--- src/rtl/calc_pkg.sv ---
// Shared types and constants for the UART calculator datapath.
package calc_pkg;

  localparam int unsigned CALC_RES_W = 33;
  localparam int unsigned MAG_W      = 36;
  localparam int unsigned NDIG_W     = 4;

  typedef enum logic [2:0] {
    IDLE  = 3'd0,
    SIGN  = 3'd1,
    DIGIT = 3'd2,
    CR    = 3'd3,
    LF    = 3'd4
  } fmt_state_t;

  localparam logic [7:0] ASC_MINUS = 8'h2D;
  localparam logic [7:0] ASC_CR    = 8'h0D;
  localparam logic [7:0] ASC_LF    = 8'h0A;
  localparam logic [7:0] ASC_ZERO  = 8'h30;
  localparam logic [7:0] ASC_A_UP  = 8'h41;
  localparam logic [7:0] ASC_A_LO  = 8'h61;

endpackage

--- src/rtl/hex_to_ascii.sv ---
// Combinational nibble to ASCII hex character converter.
module hex_to_ascii
  import calc_pkg::*;
(
  input  logic [3:0] i_nib,
  input  logic       i_upper,
  output logic [7:0] o_ascii_c
);

  // Digits map from '0', letters from 'A' or 'a'
  always_comb begin
    o_ascii_c = ASC_ZERO + 8'(i_nib);
    if (i_nib > 4'd9) begin
      o_ascii_c = (i_upper ? ASC_A_UP : ASC_A_LO) + 8'(i_nib) - 8'd10;
    end
  end

endmodule

--- src/rtl/calc_result_formatter.sv ---
// Formats each ALU result as a signed hex text line for the UART transmitter.
module calc_result_formatter
  import calc_pkg::*;
#(
  parameter bit EOL_CRLF  = 1'b1,
  parameter bit UPPERCASE = 1'b1
) (
  input  logic                  clk,
  input  logic                  rst,
  input  logic                  alu_done,
  input  logic [CALC_RES_W-1:0] calc_res,
  output logic [7:0]            tx_data,
  output logic                  tx_valid,
  input  logic                  tx_ready,
  output logic                  busy,
  output logic                  fmt_done,
  output logic                  drop
);

  localparam int unsigned NIB_N = MAG_W / 4;

  fmt_state_t            r_state, w_state_nxt;
  logic [MAG_W-1:0]      r_mag, w_mag_nxt;
  logic [NDIG_W-1:0]     r_ndig, w_ndig_nxt;
  logic [7:0]            r_tx_data, w_tx_data_nxt;
  logic                  r_tx_valid;
  logic                  r_busy;
  logic                  r_fmt_done, w_fmt_done_nxt;
  logic                  r_drop;
  logic                  w_xfer;
  logic [CALC_RES_W-1:0] w_cap_abs;
  logic [MAG_W-1:0]      w_cap_mag;
  logic [NDIG_W-1:0]     w_cap_ndig;
  logic [NDIG_W-1:0]     w_dig_idx;
  logic [3:0]            w_nib;
  logic [7:0]            w_dig_ascii;

  assign w_xfer    = r_tx_valid & tx_ready;

  // Magnitude of the incoming result; -2^32 maps to 0x1_0000_0000
  assign w_cap_abs = calc_res[CALC_RES_W-1] ? (CALC_RES_W'(0) - calc_res) : calc_res;
  assign w_cap_mag = MAG_W'(w_cap_abs);

  // Leading-zero priority encoder: count of significant nibbles, minimum 1
  always_comb begin
    w_cap_ndig = NDIG_W'(1);
    for (int unsigned i = 0; i < NIB_N; i++) begin
      if (w_cap_mag[4*i +: 4] != 4'd0) begin
        w_cap_ndig = NDIG_W'(i + 1);
      end
    end
  end

  // Next-state logic, digit down-counter and done pulse
  always_comb begin
    w_state_nxt    = r_state;
    w_mag_nxt      = r_mag;
    w_ndig_nxt     = r_ndig;
    w_fmt_done_nxt = 1'b0;
    unique case (r_state)
      IDLE: begin
        if (alu_done) begin
          w_mag_nxt   = w_cap_mag;
          w_ndig_nxt  = w_cap_ndig;
          w_state_nxt = calc_res[CALC_RES_W-1] ? SIGN : DIGIT;
        end
      end
      SIGN: begin
        if (w_xfer) w_state_nxt = DIGIT;
      end
      DIGIT: begin
        if (w_xfer) begin
          if (r_ndig == NDIG_W'(1)) begin
            w_state_nxt = EOL_CRLF ? CR : LF;
          end else begin
            w_ndig_nxt = r_ndig - NDIG_W'(1);
          end
        end
      end
      CR: begin
        if (w_xfer) w_state_nxt = LF;
      end
      LF: begin
        if (w_xfer) begin
          w_state_nxt    = IDLE;
          w_fmt_done_nxt = 1'b1;
        end
      end
      default: w_state_nxt = IDLE;
    endcase
  end

  // Current digit of the line being entered, selected from the next-cycle counter
  assign w_dig_idx = w_ndig_nxt - NDIG_W'(1);
  assign w_nib     = 4'(w_mag_nxt >> {w_dig_idx, 2'b00});

  hex_to_ascii u_hex_to_ascii (
    .i_nib     (w_nib),
    .i_upper   (UPPERCASE),
    .o_ascii_c (w_dig_ascii)
  );

  // Byte offered in the state being entered; holds while the state holds
  always_comb begin
    w_tx_data_nxt = 8'h00;
    unique case (w_state_nxt)
      SIGN:    w_tx_data_nxt = ASC_MINUS;
      DIGIT:   w_tx_data_nxt = w_dig_ascii;
      CR:      w_tx_data_nxt = ASC_CR;
      LF:      w_tx_data_nxt = ASC_LF;
      default: w_tx_data_nxt = 8'h00;
    endcase
  end

  // State, counter and handshake output registers
  always_ff @(posedge clk or posedge rst) begin
    if (rst) begin
      r_state    <= IDLE;
      r_mag      <= '0;
      r_ndig     <= '0;
      r_tx_data  <= 8'h00;
      r_tx_valid <= 1'b0;
      r_busy     <= 1'b0;
      r_fmt_done <= 1'b0;
      r_drop     <= 1'b0;
    end else begin
      r_state    <= w_state_nxt;
      r_mag      <= w_mag_nxt;
      r_ndig     <= w_ndig_nxt;
      r_tx_data  <= w_tx_data_nxt;
      r_tx_valid <= (w_state_nxt != IDLE);
      r_busy     <= (w_state_nxt != IDLE);
      r_fmt_done <= w_fmt_done_nxt;
      r_drop     <= alu_done & (r_state != IDLE);
    end
  end

  assign tx_data  = r_tx_data;
  assign tx_valid = r_tx_valid;
  assign busy     = r_busy;
  assign fmt_done = r_fmt_done;
  assign drop     = r_drop;

endmodule

--- config.mk ---
export PLATFORM = asap7
export DESIGN_NAME = calc_result_formatter
export DESIGN_NICKNAME = d
export VERILOG_FILES = /design/src/rtl/calc_pkg.sv /design/src/rtl/hex_to_ascii.sv /design/src/rtl/calc_result_formatter.sv
export SDC_FILE = /design/constraint.sdc
export NUM_CORES = 1
export LEC_CHECK = 0
export ABC_AREA = 1
export ABC_CLOCK_PERIOD_IN_PS = 590
export BUFFER_PORTS_ARGS = -buffer_cell BUFx4_ASAP7_75t_R
export CORE_MARGIN = 2
export CORE_UTILIZATION = 45
export CORNER = TC
export CTS_CLUSTER_SIZE = 8
export DETAILED_ROUTE_END_ITERATION = 6
export SYNTH_ARGS = -nofsm -noshare
export SYNTH_HDL_FRONTEND = slang
export SYNTH_HIERARCHICAL = 1
export SYNTH_MINIMUM_KEEP_SIZE = 0
export SYNTH_SLANG_ARGS = --single-unit
export TNS_END_PERCENT = 30
--- constraint.sdc ---
# times in ps, capacitances in fF
create_clock -name clk -period 590 [get_ports clk]
set_input_delay 59 -clock clk [delete_from_list [all_inputs] [get_ports clk]]
set_output_delay 59 -clock clk [all_outputs]
set_load 1 [all_outputs]
## Word-level counts from Yosys, hierarchy flattened

Cells that the tools add are included.

- Register bits: 54
- Input bits: 37
- Output and inout bits: 12
- Logic and storage cells: 63

- Multiplexer cells: 27
- $lt $le $gt $ge: 1
- Add/sub/neg operators: 6
- Shift-type cells: 1
- Reductions and logical operators: 10
- Bitwise operators: 2
- Equal/unequal tests: 9

Operator list:

| kind | number |
|---|---|
| $mux 36 | 2 |
| $mux 4 | 10 |
| $shr 36x6->4 | 1 |
| $mux 33 | 1 |
| $sub 1x33->33 const A | 1 |
| $pmux 8 s4 | 1 |
| $reduce_bool 4->1 | 7 |
| $mux 3 | 6 |
| $pmux 3 s5 | 1 |
| $eq 3x2->1 const B | 4 |
| $add 7x4->8 const A | 1 |
| $mux 8 | 1 |
| $pmux 4 s2 | 1 |
| $sub 4x1->4 const B | 2 |
| $sub 8x4->8 const B | 1 |
| $add 6x4->7 const A | 1 |
| $eq 3x1->1 const B | 2 |
| $eq 3x3->1 const B | 2 |
| $reduce_bool 3->1 | 2 |
| $eq 4x1->1 const B | 1 |
| $gt 4x4->1 const B | 1 |
| $mux 2 | 2 |
| $logic_not 3->1 | 1 |
| $and 1x1->1 | 2 |
| $mux 1 | 2 |

## Logic depth before layout (Yosys ltp)

Gate-level depths: netlist of run 1.

- Depth after elaboration: 19
- Depth in mapped cells: 24
- Depth with buffers taken out: 23

## Hierarchy

The synthesis of run 1 kept the hierarchy.

By module, submodules not included:

| module | area an instance (um^2) | cells an instance | times used |
|---|---|---|---|
| calc_result_formatter | 74.548 | 615 | 1 |
| hex_to_ascii | 1.414 | 14 | 1 |

## Worst setup path before layout of run 1

Ideal clock, no wire load.

- Path type: input to register
- From: input port calc_res[11]
- To: register r_tx_data[2] (netlist: tx_data[2])
- Cell stages on the path: 21
- Slack: 26.5 ps
- Data arrival time: 544.5 ps
- Setup time: 19.0 ps
- Path through: BUFx3 NOR2x1 NAND3x1 NOR3x2 AOI21x1 NOR2x1 OAI21x1 NOR2x2 NAND2x1 NOR2x1 OAI21x1 AOI21x1 NAND3x1 NAND2x1 NAND2x1 OAI21x1 OAI21x1 INVx1 NAND3x1 AND2x2 AO21x1

- Cells in the longest elaborated chain, start to end: 18
- Elaborated cells on any way between the ends: 27
- Those cells by class: add/sub (5); order compare (1); shift (1); mux (14); reduce/logical (6)

RTL lines:

| element | line | RTL |
|---|---|---|
| from (decl) | calc_result_formatter.sv:11 | `input logic [CALC_RES_W-1:0] calc_res,` |
| $sub 1x33->33 | calc_result_formatter.sv:41 | `assign w_cap_abs = calc_res[CALC_RES_W-1] ? (CALC_RES_W'(0) - calc_res) : calc_res;` |
| $mux 33 (*) | calc_result_formatter.sv:41 |  |
| $reduce_bool 4->1 | calc_result_formatter.sv:48 | `if (w_cap_mag[4*i +: 4] != 4'd0) begin` |
| $mux 4 (7 in a row) | calc_result_formatter.sv:48 |  |
| $mux 4 | calc_result_formatter.sv:62 | `if (alu_done) begin` |
| $pmux 4 s2 | calc_result_formatter.sv:60 | `unique case (r_state)` |
| $sub 4x1->4 | calc_result_formatter.sv:94 | `assign w_dig_idx = w_ndig_nxt - NDIG_W'(1);` |
| $shr 36x6->4 (*) | calc_result_formatter.sv:95 | `assign w_nib = 4'(w_mag_nxt >> {w_dig_idx, 2'b00});` |
| net w_nib[1] | calc_result_formatter.sv:35 | `logic [3:0] w_nib;` |
| $add 7x4->8 | hex_to_ascii.sv:14 | `o_ascii_c = (i_upper ? ASC_A_UP : ASC_A_LO) + 8'(i_nib) - 8'd10;` |
| $sub 8x4->8 | hex_to_ascii.sv:14 |  |
| $mux 8 (*) | hex_to_ascii.sv:13 | `if (i_nib > 4'd9) begin` |
| net w_dig_ascii[2] | calc_result_formatter.sv:36 | `logic [7:0] w_dig_ascii;` |
| $pmux 8 s4 (*) | calc_result_formatter.sv:106 | `unique case (w_state_nxt)` |
| net w_tx_data_nxt[2] | calc_result_formatter.sv:25 | `logic [7:0] r_tx_data, w_tx_data_nxt;` |
| to (signal assigned) | calc_result_formatter.sv:130 | `r_tx_data <= w_tx_data_nxt;` |
| to (decl) | calc_result_formatter.sv:25 |  |

Mark *: on every way through the listed nets, which the timed path passes. The rest lies on a longest branch.

## Worst setup path after layout of run 1

- From: input port calc_res[32]
- To: register r_tx_data[0] (netlist: tx_data[0])

- Elaborated cells on any way between the ends: 36
- Those cells by class: add/sub (5); order compare (1); eq/ne (4); shift (1); mux (18); reduce/logical (7)

RTL lines:

| element | line |
|---|---|
| $mux 33 (*) | calc_result_formatter.sv:41 |
| $reduce_bool 4->1 | calc_result_formatter.sv:48 |
| $mux 2 | calc_result_formatter.sv:48 |
| $mux 4 (7 in a row) | calc_result_formatter.sv:48 |
| $mux 4 | calc_result_formatter.sv:62 |
| $pmux 4 s2 | calc_result_formatter.sv:60 |
| $sub 4x1->4 | calc_result_formatter.sv:94 |
| $shr 36x6->4 (*) | calc_result_formatter.sv:95 |
| net w_nib[1] | calc_result_formatter.sv:35 |
| $gt 4x4->1 (*) | hex_to_ascii.sv:13 |
| $mux 8 (*) | hex_to_ascii.sv:13 |
| net w_dig_ascii[0] | calc_result_formatter.sv:36 |
| $pmux 8 s4 (*) | calc_result_formatter.sv:106 |
| net w_tx_data_nxt[0] | calc_result_formatter.sv:25 |

Marks and branches as above.

==> results.md, run 1 <==
* Slew Viols, Final at 0
* Vias at 5339
* Total of max-cap violations at 0
* # DRC at 0
* FP Rows at 47
* First-pass GRT wire length at 2530 µm
* Status: finished, final reports clean
* Overall Power at 0.946 mW
* Mean post-synth cell area at 0.121 µm²
* Ys async rst share at 100%
* CP Data Arrival Time at 580 ps
* Top_reg_cell synth: DFFASRHQNx1
* Clock Latency Late Sink at 62 ps
* Total routed wirelength at 1540 µm
* CTS Buf Count at 5
* Crit path kind: input pin to flop
* Warnings, synthesis at 33
* M4 global-route usage at 1.26%
* Reg area at 20.5 µm²
* Yosys top cell area share at 26.9%
* Pwr/cell area at 10600 mW/mm²
* Final hold violations at 0
* GPL Wtd Cong at 0.570
* M4 wire len at 105 µm
* Port Buf Inserts at 48
* Share of cells above drive strength 1 at 26.3%
* TritonRoute pass-1 iters at 4
* Area occupied by multi-input gates at 48.2 µm²
* Placed inst area at 88.5 µm²
* Critical path, cell by cell: BUFx4, INVx1, BUFx3, BUFx6f, AO21x1, INVx1, OAI21x1, NAND2x1, AOI21x1, NAND2x1, BUFx3, AOI21x1, OAI21x1, AOI21x1, BUFx6f, NOR2x1, AOI21x1, NOR2x1, NOR3x1, OAI21x1, OAI21x1, XOR2x1, AO21x1
* Filler instances at 913
* CTS tree: done
* Clk root buf: BUFx4
* Post-route ant nets at 0
* Tcrit/Tclk final at 90.9%
* FMAX at 1.86 GHz
* Post-CTS sizing at 0
* GRT overflow at 0
* Area leader, netlist: DFFASRHQNx1
* Max Clock Skew at 5.68 ps
* Leakage at 61.7 nW
* Die W at 17.0 µm
* CP Capture Type: flop
* DR WL M3 at 767 µm
* RSZ-0062 raised after global routing: no
* Yosys cell types at 36
* Slew @ Worst Pin at 251 ps
* Critical path's largest stage delay at 41 ps
* Total core area at 164 µm²
* Area Overhead vs Synth at 17.4%
* Max stage delay cell, worst path: BUFx6f
* Die height at 17.0 µm
* Post-synthesis cell count at 629
* Diode count at 0
* Startpoint Class: input pin
* Worst slack at placement at -12.1 ps
* Vias in the first global route at 5124
* Final setup fails at 0
* Post-layout nets at 802
* Worst setup margin at 53.5 ps
* Starting DRT DRC Count at 94
* Hold_buf cts at 0
* Design area at 89.2 µm²
* Largest net degree at the start of global routing at 55
* Worst min path class: input pin to flop
* CTS clk-pin slew, worst paths at 30 ps
* Max clock buf depth at 2
* Die ar. at 289 µm²
* Peak VDD IR at 4.50 mV
* Slew HR at 21.5%
* Post-CTS Setup Inserts at 0
* Sequential area share after synthesis at 26.9%
* Crit Path Max Fanout at 14
* Initial core utilization at 46.4%
* GRT Util Overall at 6.70%
* Mapped Area at 76.0 µm²
* Routed length per instance at 1.79 µm
* #FFs+latches synth at 54
* Ranking of synthesized cells by area: DFFASRHQNx1, NOR2x1, NAND2x1
* Most Crowded Layer GR: M2
* # clock sinks at 54
* Final min period at 536 ps
* Htree depth at 2
* M2 track demand over resource at 15.7%
* CP required at 633 ps
* GR Layer Usage M3 at 13.9%
* Vias per cell at 6.22
* Wire length on M2 at 633 µm
* I/O pins at 49
* Detailed placer's ending HPWL at 1290 µm
-- layout make-up --
cell class	instances	share of cell area, %
Tie cell	56	2.75
Sequential cell	54	22.9
Inverter	106	5.28
Clock inverter	2	0.196
Multi-Input combinational cell	441	54.0
Clock buffer	5	0.572
Timing Repair Buffer	101	11.1
Tap cell	94	3.07
-- cells in the mapped netlist (3+ instances only) --
master	instances
NAND2x2	3
BUFx2	17
AND3x1	18
NOR2x2	7
DFFASRHQNx1	54
NAND3x1	24
BUFx6f	4
NOR3x1	21
NAND2x1	64
OAI21x1	41
AOI21x1	35
INVx1	104
AND2x2	32
OR3x1	5
XNOR2x2	9
AO21x1	41
XOR2x2	23
NOR2x1	95
OA21x2	10
-- layout by cell type (no fill, tap or decap), types with 2 or more instances in the layout --
cell and instances:
INVx2 2, OAI21x1 41, NAND2x2 3, INVx4 3, OR3x1 5, TIEHIx1 55, BUFx4 53, NOR2x1 95
NAND2x1 64, XNOR2x2 9, NOR2x2 7, XOR2x2 23, BUFx6f 7, AND2x2 32, AND3x1 18, DFFASRHQNx1 54
AO21x1 41, AO32x1 2, OA21x2 10, AOI21x1 35, AND5x1 2, INVx1 103, BUFx3 46, NAND3x1 24
NAND3x2 2, NOR3x1 21
-- worst max-delay path: cells and delay by family --
| kind | cells | cell delay [ps] |
|---|---|---|
| compound gates | 10 | 219 |
| buf+inv | 7 | 188 |
| simple gates | 5 | 79 |
| xor+xnor | 1 | 28 |
-- per-stage QoR --
step / hold WS [ps] / TNS [ps] / util, % / std cells
floorplan: 53.8 / 0 / - / 683
global placement: 56.2 / -6.82 / 54.1 / 852
detailed placement: 55.6 / -32.7 / 54.1 / 852
CTS: 44.5 / 0 / 54.5 / 859
global route: 43.7 / 0 / 54.5 / 859
finish: 46.8 / 0 / 54.5 / 859
-- cells by family after synthesis --
kind of cell | count (synthesis) | share of synthesized area [%]
simple gates | 275 | 37.7
other cells | 2 | 0.115
compound gates | 133 | 18.8
flops | 54 | 26.9
xor+xnor | 33 | 6.99
buf+inv | 132 | 9.46
-- path summary, 6_finish.rpt --
check,start,to,slack [ps],cells past startpoint
hold / removal,calc_res[20],r_mag[20]$_DFF_PP0_,47,3
min in group asynchronous,rst,r_mag[2]$_DFF_PP0_,55,2
setup reg to reg,r_state[0]$_DFF_PP0_,tx_data[0]$_DFF_PP0_,117,13
setup / recovery,calc_res[32],tx_data[0]$_DFF_PP0_,54,23
max in group asynchronous,rst,r_mag[31]$_DFF_PP0_,477,2
hold reg to reg,r_mag[26]$_DFF_PP0_,r_mag[26]$_DFF_PP0_,56,1
-- routing by layer --
layer,share of wire (%),vias up
M1,-,2183
M2,41,2932
M3,50,202
M4,6.8,22
M5,2.1,0
M6,0,0
M7,0,-
-- where the power goes --
| part | leakage, nW | internal [mW] | switching, mW |
|---|---|---|---|
| clock network | 0.801 | 0.0172 | 0.0354 |
| registers | 9.30 | 0.171 | 0.0210 |
| logic | 51.6 | 0.295 | 0.407 |
| total | 61.7 | 0.483 | 0.463 |
-- state kept, by name (all words and copies together), names as in the netlist --
register  flops
busy          1
r_ndig        4
r_state       3
r_mag        36
fmt_done      1
tx_data       8
drop          1
Note: power is estimated with default switching activity, not from simulation.
==> inputs of run 2 (changes only) <==
--- a/config.mk
+++ b/config.mk
@@ -13,6 +13,7 @@
 export CORNER = TC
 export CTS_CLUSTER_SIZE = 8
 export DETAILED_ROUTE_END_ITERATION = 6
+export REMOVE_ABC_BUFFERS = 1
 export SYNTH_ARGS = -nofsm -noshare
 export SYNTH_HDL_FRONTEND = slang
 export SYNTH_HIERARCHICAL = 1
==> run 2 against run 1 <==
Effect of this change:
- worst setup slack got worse by 0.52 ps
- via count fell by 3.9%
- clock power rose by 2%
- critical path depth rose by 1
- utilization fell by 0.39 points
- critical path type unchanged
- largest power group unchanged
- critical endpoint unchanged
==> results.md, run 2 (same netlist as run 1, synthesis figures left out) <==
* CTS Buf Count at 5 (unchanged)
* Reg area at 20.5 µm² (unchanged)
* Worst hold path cell count at 3 (unchanged)
* Final Util at 54.1% (was 54.5%)
* Htree depth at 2 (unchanged)
* Largest net degree at the start of global routing at 55 (unchanged)
* Area Overhead vs Synth at 16.6% (was 17.4%)
* Post-CTS sizing at 0 (unchanged)
* Max stage delay cell, worst path: BUFx3 (was BUFx6f)
* DR WL M3 at 738 µm (was 767 µm)
* Total core area at 164 µm² (unchanged)
* Placed inst area at 87.8 µm² (was 88.5 µm²)
* Startpoint Class: input pin (unchanged)
* Pwr/cell area at 10900 mW/mm² (was 10600 mW/mm²)
* FMAX at 1.86 GHz (about the same)
* Clock Latency Late Sink at 60 ps (was 62 ps)
* Routed length per instance at 1.76 µm (was 1.79 µm)
* Die height at 17.0 µm (unchanged)
* Port Buf Inserts at 48 (unchanged)
* Final min period at 537 ps (was 536 ps)
* GRT overflow at 0 (unchanged)
* Filler instances at 942 (was 913)
* M4 wire len at 97 µm (was 105 µm)
* Final hold violations at 0 (unchanged)
* Wire length on M2 at 634 µm (was 633 µm)
* Crit path kind: input pin to flop (unchanged)
* CP Capture Type: flop (unchanged)
* FF-to-FF path depth at 15 (was 13)
* Max Clock Skew at 4.10 ps (was 5.68 ps)
* I/O pins at 49 (unchanged)
* Peak VDD IR at 4.54 mV (was 4.50 mV)
* CTS clk-pin slew, worst paths at 29 ps (was 30 ps)
* Vias in the first global route at 5078 (was 5124)
* Worst slack at placement at -11.7 ps (was -12.1 ps)
* # DRC at 0 (unchanged)
* Critical path's largest stage delay at 36 ps (was 41 ps)
* Max clock buf depth at 2 (unchanged)
* Worst min path class: input pin to flop (unchanged)
* Total of max-cap violations at 0 (unchanged)
* Diode count at 0 (unchanged)
* Share of cells above drive strength 1 at 25.8% (was 26.3%)
* FP Rows at 47 (unchanged)
* Initial core utilization at 46.4% (unchanged)
* Slew HR at 22.3% (was 21.5%)
* Vias per cell at 6.01 (was 6.22)
* Critical path, cell by cell: BUFx4, INVx1, BUFx3, AOI21x1, XOR2x2, INVx1, OAI21x1, NOR2x1, AND3x1, BUFx3, NOR3x1, NOR2x1, OAI21x1, AOI21x1, BUFx3, NAND3x1, BUFx3, NAND2x1, NAND2x1, OAI21x1, OAI21x1, OAI21x1, XOR2x1, AO21x1 (was BUFx4, INVx1, BUFx3, BUFx6f, AO21x1, INVx1, OAI21x1, NAND2x1, AOI21x1, NAND2x1, BUFx3, AOI21x1, OAI21x1, AOI21x1, BUFx6f, NOR2x1, AOI21x1, NOR2x1, NOR3x1, OAI21x1, OAI21x1, XOR2x1, AO21x1)
* CTS tree: done (unchanged)
* Final setup fails at 0 (unchanged)
* Slew Viols, Final at 0 (unchanged)
* GRT Util Overall at 6.60% (was 6.70%)
* Detailed placer's ending HPWL at 1280 µm (was 1290 µm)
* Most frequent CP cell: OAI21x1
* CP Data Arrival Time at 579 ps (was 580 ps)
* Total routed wirelength at 1500 µm (was 1540 µm)
* Worst setup margin at 53.0 ps (was 53.5 ps)
* TritonRoute pass-1 iters at 4 (unchanged)
* GPL Wtd Cong at 0.562 (was 0.570)
* Reg with most FFs: r_mag (unchanged)
* Worst Hold Slack at 47.3 ps (was 46.8 ps)
* Leakage at 60.3 nW (was 61.7 nW)
* Area occupied by multi-input gates at 48.2 µm² (unchanged)
* Status: finished, final reports clean (unchanged)
* Die ar. at 289 µm² (unchanged)
* Post-layout nets at 796 (was 802)
* First-pass GRT wire length at 2490 µm (was 2530 µm)
* # clock sinks at 54 (unchanged)
* Commonest non-fill, non-tap cell in the layout: INVx1 (unchanged)
* Starting DRT DRC Count at 61 (was 94)
* Post-route ant nets at 0 (unchanged)
* Clk root buf: BUFx4 (unchanged)
* Post-CTS Setup Inserts at 0 (unchanged)
* Largest register FFs at 36 (unchanged)
* RSZ-0062 raised after global routing: no (unchanged)
* Vias at 5133 (was 5339)
* Hold_buf cts at 0 (unchanged)
* Most frequent cells in the layout: INVx1, NOR2x1, NAND2x1, TIEHIx1, DFFASRHQNx1 (unchanged)
* Tcrit/Tclk final at 91.0% (was 90.9%)
* Slew @ Worst Pin at 249 ps (was 251 ps)
* Design area at 88.6 µm² (was 89.2 µm²)
* Crit Path Max Fanout at 7 (was 14)
* DR top layer: M5 (unchanged)
* CP required at 632 ps (was 633 ps)
* Die W at 17.0 µm (unchanged)
==> run 2: layout make-up <==
cell class | instances | area share (%)
flip-flops and latches | 54 | 23.1
clock buffers | 6 | 0.658
multi-input cells | 441 | 54.4
inverters | 106 | 5.32
tie cells | 56 | 2.77
clock inverters | 2 | 0.181
well taps | 94 | 3.09
repair buffers | 95 | 10.4
==> run 2: power breakdown <==
part | internal [mW] | total, mW | switching [mW] | leakage, nW
combinational | 0.309 | 0.720 | 0.411 | 50.1
clock | 0.0187 | 0.0538 | 0.0351 | 0.844
sequential | 0.171 | 0.192 | 0.0211 | 9.30
total | 0.499 | 0.966 | 0.467 | 60.3
==> run 2: final timing paths <==
check,start,to,slack [ps]
min in group asynchronous,rst,tx_data[5]$_DFF_PP0_,57
hold reg to reg,r_mag[26]$_DFF_PP0_,r_mag[26]$_DFF_PP0_,57
max in group asynchronous,rst,r_mag[22]$_DFF_PP0_,478
hold / removal,calc_res[23],r_mag[23]$_DFF_PP0_,47
setup reg to reg,r_state[0]$_DFF_PP0_,tx_data[0]$_DFF_PP0_,120
setup / recovery,calc_res[32],tx_data[0]$_DFF_PP0_,53
==> run 2: critical path: cells and delay by family <==
kind,cells,cell delay (ps)
xor+xnor,2,60
simple gates,7,121
buf+inv,7,177
compound gates,8,156
==> run 2: stage by stage <==
step,setup TNS (ps),total power [mW],std cells
floorplan,-696,0.755,657
global placement,-5.33,0.911,846
detailed placement,-35.4,0.919,846
CTS,0,0.972,854
global route,0,1.01,854
finish,0,0.966,854
==> run 2: routing by layer <==
layer / track usage, % / vias up
M1: - / 2173
M2: 15.3 / 2768
M7: 0 / -
M4: 1.55 / 20
M5: 1.40 / 0
M6: 0 / 0
M3: 13.6 / 172
